`src/rtl/vga_timing_gen.sv`:
```
// VGA raster timing: pixel-enable divider, h/v counters, sync/active decode, strobes.
// Latency: o_x/o_y/strobes register the new count on the pix_en clock; sync/active lag a further PIPE_DLY pixels.
// Backpressure: none; i_en low freezes every counter and output (pix_en and strobes forced low).
module vga_timing_gen #(
   parameter int   CLK_DIV  = 2,
   parameter int   H_ACTIVE = 640,
   parameter int   H_FP     = 16,
   parameter int   H_SYNC   = 96,
   parameter int   H_BP     = 48,
   parameter int   V_ACTIVE = 480,
   parameter int   V_FP     = 10,
   parameter int   V_SYNC   = 2,
   parameter int   V_BP     = 33,
   parameter logic HS_POL   = 1'b0,
   parameter logic VS_POL   = 1'b0,
   parameter int   PIPE_DLY = 0,
   parameter int   CW       = 12
) (
   input  logic          CLOCK_50,
   input  logic          i_rst,
   input  logic          i_en,
   output logic          o_pix_en,
   output logic [CW-1:0] o_x,
   output logic [CW-1:0] o_y,
   output logic          o_active,
   output logic          o_hsync,
   output logic          o_vsync,
   output logic          o_line_start,
   output logic          o_frame_start
);

   localparam int H_TOTAL = H_ACTIVE + H_FP + H_SYNC + H_BP;
   localparam int V_TOTAL = V_ACTIVE + V_FP + V_SYNC + V_BP;
   localparam int DW      = (CLK_DIV > 1) ? $clog2(CLK_DIV) : 1;

   localparam logic [DW-1:0] DIV_LAST = DW'(CLK_DIV - 1);
   localparam logic [CW-1:0] H_LAST   = CW'(H_TOTAL - 1);
   localparam logic [CW-1:0] V_LAST   = CW'(V_TOTAL - 1);
   localparam logic [CW-1:0] H_ACT    = CW'(H_ACTIVE);
   localparam logic [CW-1:0] V_ACT    = CW'(V_ACTIVE);
   localparam logic [CW-1:0] HS_BEG   = CW'(H_ACTIVE + H_FP);
   localparam logic [CW-1:0] HS_END   = CW'(H_ACTIVE + H_FP + H_SYNC);
   localparam logic [CW-1:0] VS_BEG   = CW'(V_ACTIVE + V_FP);
   localparam logic [CW-1:0] VS_END   = CW'(V_ACTIVE + V_FP + V_SYNC);

   logic [DW-1:0] div_q, div_d;
   logic [CW-1:0] h_q, h_d;
   logic [CW-1:0] v_q, v_d;
   logic          pix_en_q, pix_en_d;
   logic          act_q, act_d;
   logic          hs_q, hs_d;
   logic          vs_q, vs_d;
   logic          ls_q, ls_d;
   logic          fs_q, fs_d;
   logic          tick;

   // raw_vec / dly_vec bit order: {active, hsync asserted, vsync asserted}
   logic [2:0]    raw_vec;
   logic [2:0]    dly_vec;

   // Divider and raster counters; h/v advance together on the tick clock
   always_comb begin
      tick  = i_en && (div_q == DIV_LAST);
      div_d = div_q;
      h_d   = h_q;
      v_d   = v_q;
      if (i_en) begin
         div_d = (div_q == DIV_LAST) ? '0 : div_q + 1'b1;
      end
      if (tick) begin
         if (h_q == H_LAST) begin
            h_d = '0;
            v_d = (v_q == V_LAST) ? '0 : v_q + 1'b1;
         end else begin
            h_d = h_q + 1'b1;
         end
      end
   end

   // Region decode from the count being loaded this clock
   always_comb begin
      raw_vec    = 3'b000;
      raw_vec[2] = (h_d < H_ACT) && (v_d < V_ACT);
      raw_vec[1] = (h_d >= HS_BEG) && (h_d < HS_END);
      raw_vec[0] = (v_d >= VS_BEG) && (v_d < VS_END);
   end

   generate
      if (PIPE_DLY == 0) begin : g_nodly
         // No alignment delay: decode goes straight to the output registers
         always_comb begin
            dly_vec = raw_vec;
         end
      end else begin : g_dly
         logic [2:0] pipe_q [PIPE_DLY];
         logic [2:0] pipe_d [PIPE_DLY];

         // Shift the decodes one stage per pixel so outputs trail o_x/o_y by PIPE_DLY pixels
         always_comb begin
            for (int i = 0; i < PIPE_DLY; i++) begin
               pipe_d[i] = pipe_q[i];
            end
            if (tick) begin
               pipe_d[0] = raw_vec;
               for (int i = 1; i < PIPE_DLY; i++) begin
                  pipe_d[i] = pipe_q[i-1];
               end
            end
         end

         // Delay stages start out as "inactive, no sync"
         always_ff @(posedge CLOCK_50) begin
            if (i_rst) begin
               for (int i = 0; i < PIPE_DLY; i++) begin
                  pipe_q[i] <= 3'b000;
               end
            end else begin
               for (int i = 0; i < PIPE_DLY; i++) begin
                  pipe_q[i] <= pipe_d[i];
               end
            end
         end

         assign dly_vec = pipe_q[PIPE_DLY-1];
      end
   endgenerate

   // Output stage: strobes only on tick clocks, levels only change on tick clocks
   always_comb begin
      pix_en_d = tick;
      ls_d     = tick && (h_d == '0);
      fs_d     = tick && (h_d == '0) && (v_d == '0);
      act_d    = act_q;
      hs_d     = hs_q;
      vs_d     = vs_q;
      if (tick) begin
         act_d = dly_vec[2];
         hs_d  = dly_vec[1] ? HS_POL : ~HS_POL;
         vs_d  = dly_vec[0] ? VS_POL : ~VS_POL;
      end
   end

   // State registers; reset parks syncs at their inactive level
   always_ff @(posedge CLOCK_50) begin
      if (i_rst) begin
         div_q    <= '0;
         h_q      <= '0;
         v_q      <= '0;
         pix_en_q <= 1'b0;
         act_q    <= 1'b0;
         hs_q     <= ~HS_POL;
         vs_q     <= ~VS_POL;
         ls_q     <= 1'b0;
         fs_q     <= 1'b0;
      end else begin
         div_q    <= div_d;
         h_q      <= h_d;
         v_q      <= v_d;
         pix_en_q <= pix_en_d;
         act_q    <= act_d;
         hs_q     <= hs_d;
         vs_q     <= vs_d;
         ls_q     <= ls_d;
         fs_q     <= fs_d;
      end
   end

   assign o_pix_en      = pix_en_q;
   assign o_x           = h_q;
   assign o_y           = v_q;
   assign o_active      = act_q;
   assign o_hsync       = hs_q;
   assign o_vsync       = vs_q;
   assign o_line_start  = ls_q;
   assign o_frame_start = fs_q;

endmodule

```
`config.mk`:
```
export PLATFORM = ihp-sg13g2
export DESIGN_NAME = vga_timing_gen
export DESIGN_NICKNAME = d
export VERILOG_FILES = /design/src/rtl/vga_timing_gen.sv
export SDC_FILE = /design/constraint.sdc
export NUM_CORES = 1
export LEC_CHECK = 0
export ABC_AREA = 1
export BUFFER_PORTS_ARGS = -buffer_cell sg13g2_buf_2
export CAP_MARGIN = 20
export CORE_MARGIN = 25
export CORE_UTILIZATION = 50
export CTS_CLUSTER_DIAMETER = 200
export DETAILED_ROUTE_END_ITERATION = 12
export PLACE_DENSITY_LB_ADDON = 0.25
export SLEW_MARGIN = 10
export SYNTH_ARGS = -nofsm -noshare
export SYNTH_HDL_FRONTEND = slang
export SYNTH_SLANG_ARGS = --single-unit
```
`constraint.sdc`:
```
create_clock -name CLOCK_50 -period 4 [get_ports CLOCK_50]
set_input_delay 0.8 -clock CLOCK_50 [delete_from_list [all_inputs] [get_ports CLOCK_50]]
set_output_delay 0.8 -clock CLOCK_50 [all_outputs]
set_load 0.01 [all_outputs]
```
# Word-level counts from Yosys, hierarchy flattened
# Cells that the tools add are included.
# W data, S select, Z words.
# op_classes
n_addsub,3
magnitude_cmp,6
eq_ne,2
n_mux,8
n_reduce_logical,8
# ops
operator,n
$mux W12,5
$add A12 B1 Y12 const B,2
$eq A12 B10 Y1 const B,2
$logic_not A12 Y1,2
$lt A12 B10 Y1 const B,2
$lt A12 B9 Y1 const B,2
$ge A12 B10 Y1 const B,1
$ge A12 B9 Y1 const B,1
$logic_and A1 B1 Y1,6
$mux W1,3
$add A1 B1 Y1 const B,1
# word_totals
ff_bits,31
inputBits,3
output_inout_bits,30

# Longest topological paths before layout
# depth
word_depth,7
ltp_mapped,17
depth_no_buf,17

# Least setup slack after synthesis
# Ideal clock, no wire load.
# synth_timing
kind,input -> register
start,input port i_en
end,"register fs_q, in the netlist o_frame_start"
setup_ns,0.116
arrival_ns,1.968
slack_ns,1.916
cell_stages,11
n_path_buf,0
cell_sequence,nand3_1 nor3_2 nand4_1 nor3_2 nand3_1 nor2_2 nand3_1 nand2_1 nand2_2 nor2_2 and2_1
# synth_via
elab_chain_cells,5
word_cells_on_any_way,7
cone_classes,mux (2); reduce/logical (5)
# synth_lines
item,line,rtl
from (decl),21,"input logic i_en,"
$logic_and A1 B1 Y1 *,63,tick = i_en && (div_q == DIV_LAST);
$mux W12,70,if (tick) begin
$logic_not A12 Y1,132,fs_d = tick && (h_d == '0) && (v_d == '0);
$logic_and A1 B1 Y1,132,
$logic_and A1 B1 Y1 *,132,
to (signal assigned),164,fs_q <= fs_d;
to (decl),54,"logic fs_q, fs_d;"
# Mark *: on every way between the ends. The rest lies on a longest branch, timed or not.
# A chain may end at the register's enable or synchronous reset.

# Worst setup path in the final report
# layout_timing
start,input port i_en
end,"register act_q, in the netlist o_active"
# layout_via
elab_chain_cells,4
word_cells_on_any_way,6
cone_classes,order compare (2); mux (2); reduce/logical (2)
# layout_lines
item,line,rtl
$logic_and A1 B1 Y1 *,63,
$mux W12,70,
$lt A12 B10 Y1 / $lt A12 B9 Y1 (equally long branches),83,raw_vec[2] = (h_d < H_ACT) && (v_d < V_ACT);
$logic_and A1 B1 Y1,83,
to (signal assigned),160,act_q <= act_d;
to (decl),50,"logic act_q, act_d;"
# Marks and branches as above.

==> out/qor.yml <==
status: "finished clean"
netlist_area_um2: 2996
routedWlPerCell_um: 19.61
start_kind: "primary input"
die_w_um: 127.4
ys_types: 23
antenna_found_initial: 0
core_um2: 5806
final_net_count: 284
cts_setup_buffers: 0
post-route-drc-count: 0
r2r_slack_ps: 2160
drive_above_1_share_pct: 20.00
cp_cell_sequence: "buf_2 -> nand3_1 -> nor3_2 -> nand4_1 -> nor3_2 -> nand3_1 -> nor2_2 -> nand2_1 -> nand3_1 -> nand2_2 -> nor2_2 -> nand2_1 -> nand2_1"
multiInputGateArea_um2: 1312
ys.flop_type: "dfrbpq_1"
wl_um: 5490
p_leak_nw: 149.3
placed_area_um2: 3504
rsz0062_at_grt: "false"
grt_overflow: 0
cts-root-buf: "buf_4"
setup_tns_ps: 0
start_util_pct: 51.59
htreeDepth: 3
drv_fanout: 0
hpwl_um: 4565
clock_path_buffers: 2
pre_cts_ws_ps: 1571
setup_slack_ps: 1772
numCtsBuffers: 9
placed_cells: 270
viasPerCell: 5.021
rows: 20
slowest_delay_ps: 280
reg2reg_from: "o_x[9]$_SDFF_PP0_"
ff_latch_area_um2: 1519
ant_nets: 0
grt_pass1_wl_um: 8661
finalSetupViolations: 0
firstDrtPassIters: 4
synth_common_cells: "nor2_1 (36), nand2_1 (33), dfrbpq_1 (31)"
grt_start_max_net_pins: 9
path_max_fanout: 4
clkSinkCount: 31
crit_arrival_ps: 2320
io_buffers: 32
synth.largest_area_cell: "dfrbpq_1"
hold_buffers: 0
min_from: "o_active$_SDFFE_PP0P_"
design_area_um2: 3640
ys_ff_latch: 31
ys_warn_count: 1
drt_iter0_markers: 81
fin_cells: 280
fin_util_pct: 62.69
hold_path_end: "o_active$_SDFFE_PP0P_"
grt.busiest_layer: "Metal2"
required_ps: 4100
antenna_cells: 0
holdWs_ps: 302.7
yosysSeqAreaShare_pct: 50.70
worstSetupPathType: "in2reg"
avgSynthCellArea_um2: 14.40
routabilityCongestion: 0.5027
powerDensity_nw_per_um2: 161.1
fillers: 317
grt_usage_pct: 5.018
use_metal3_pct: 7.983
synth_most_common_cell: "nor2_1"
grt_pass1_vias: 1458
clk_latency_ps: 220
cp_slowest_cell: "nand4_1"
slew_headroom_pct: 88.81
synth_cells: 208
reg2regPathDepth: 14
vias: 1406
regToRegEndpoint: "o_active$_SDFFE_PP0P_"
min_path_type: "reg2reg"
ys_top_cells_by_area: "dfrbpq_1 (51%), nor2_1 (8.7%), nand2_1 (8.0%)"
grt.metal2_usage_pct: 12.63
slew_violations: 0
max_clock_freq_mhz: 448.9
fin_crit_ps: 2228
dieArea_um2: 16230
period_share_pct: 55.69
io_pins: 33
tightest_slew_ps: 280.6
die_y_um: 127.4
use_metal4_pct: 0
cts_resized: 0
ir_worst_vdd_mv: 1.021
hold_depth: 2
syn_to_final_growth_pct: 21.50
final_hold_viol_count: 0
yosysTopAreaCellShare_pct: 50.70
taps: 0
power_mw: 0.5863
skew_ps: 6.469
cts_tree: "done"
clk_pin_slew_ps: 30
end_kind: "flip-flop"
maxCapViolations: 0
## placed cells by master, fill, tap and decap left out, types with 7 or more instances in the layout
cell / instances
a21oi_1: 7
buf_2: 32
buf_4: 9
dfrbpq_1: 31
inv_1: 26
nand2_1: 33
nand3_1: 15
nor2_1: 36
nor3_1: 14
tiehi: 31
xnor2_1: 7
## worst max-delay path, delay by kind of cell
kind / cells / cell delay [ps]
buffers and inverters: 1 / 70
AND/OR/NAND/NOR: 12 / 1440
## cell type report
cell class                      count  area share (%)
Inverter                           26           3.938
Timing Repair Buffer               34           8.375
Clock buffer                        9           3.589
Sequential cell                    31           41.72
Tie cell                           31           6.181
Multi-Input combinational cell    148           36.04
Clock inverter                      1          0.1496
## worst max path at each step
stage	cells past startpoint	to	slack (ps)	from
floorplan	11	o_frame_start$_SDFF_PP0_	1920	i_en
global placement	13	o_active$_SDFFE_PP0P_	1580	i_en
detailed placement	13	o_active$_SDFFE_PP0P_	1570	i_en
CTS	13	o_active$_SDFFE_PP0P_	1800	i_en
global route	13	o_active$_SDFFE_PP0P_	1630	i_en
finish	13	o_active$_SDFFE_PP0P_	1770	i_en
## cells by family after synthesis
logic type      after synthesis  share of synthesized area [%]
compound gates               12                          3.694
xor+xnor                      8                          3.876
buf+inv                      28                          5.270
flops                        31                          50.70
other cells                   1                         0.2423
simple gates                128                          36.22
## state kept, by name (all words and copies together), names as in the netlist
| name | count |
|---|---|
| o_vsync | 1 |
| o_x | 12 |
| o_hsync | 1 |
| o_active | 1 |
| o_y | 12 |
| div_q | 1 |
| o_pix_en | 1 |
| o_line_start | 1 |
| o_frame_start | 1 |
## report_power, final
group	internal, mW	total, mW	switching, mW
clock network	0.0828	0.153	0.0705
registers	0.419	0.420	0.00124
logic	0.00331	0.0125	0.00920
## metal layers
layer / vias up / routed length [um]
Metal2: 587 / 3064
Metal1: 801 / -
Metal4: 2 / 76
Metal3: 16 / 2319
Metal5: - / 30
Note: power is estimated with default switching activity, not from simulation.
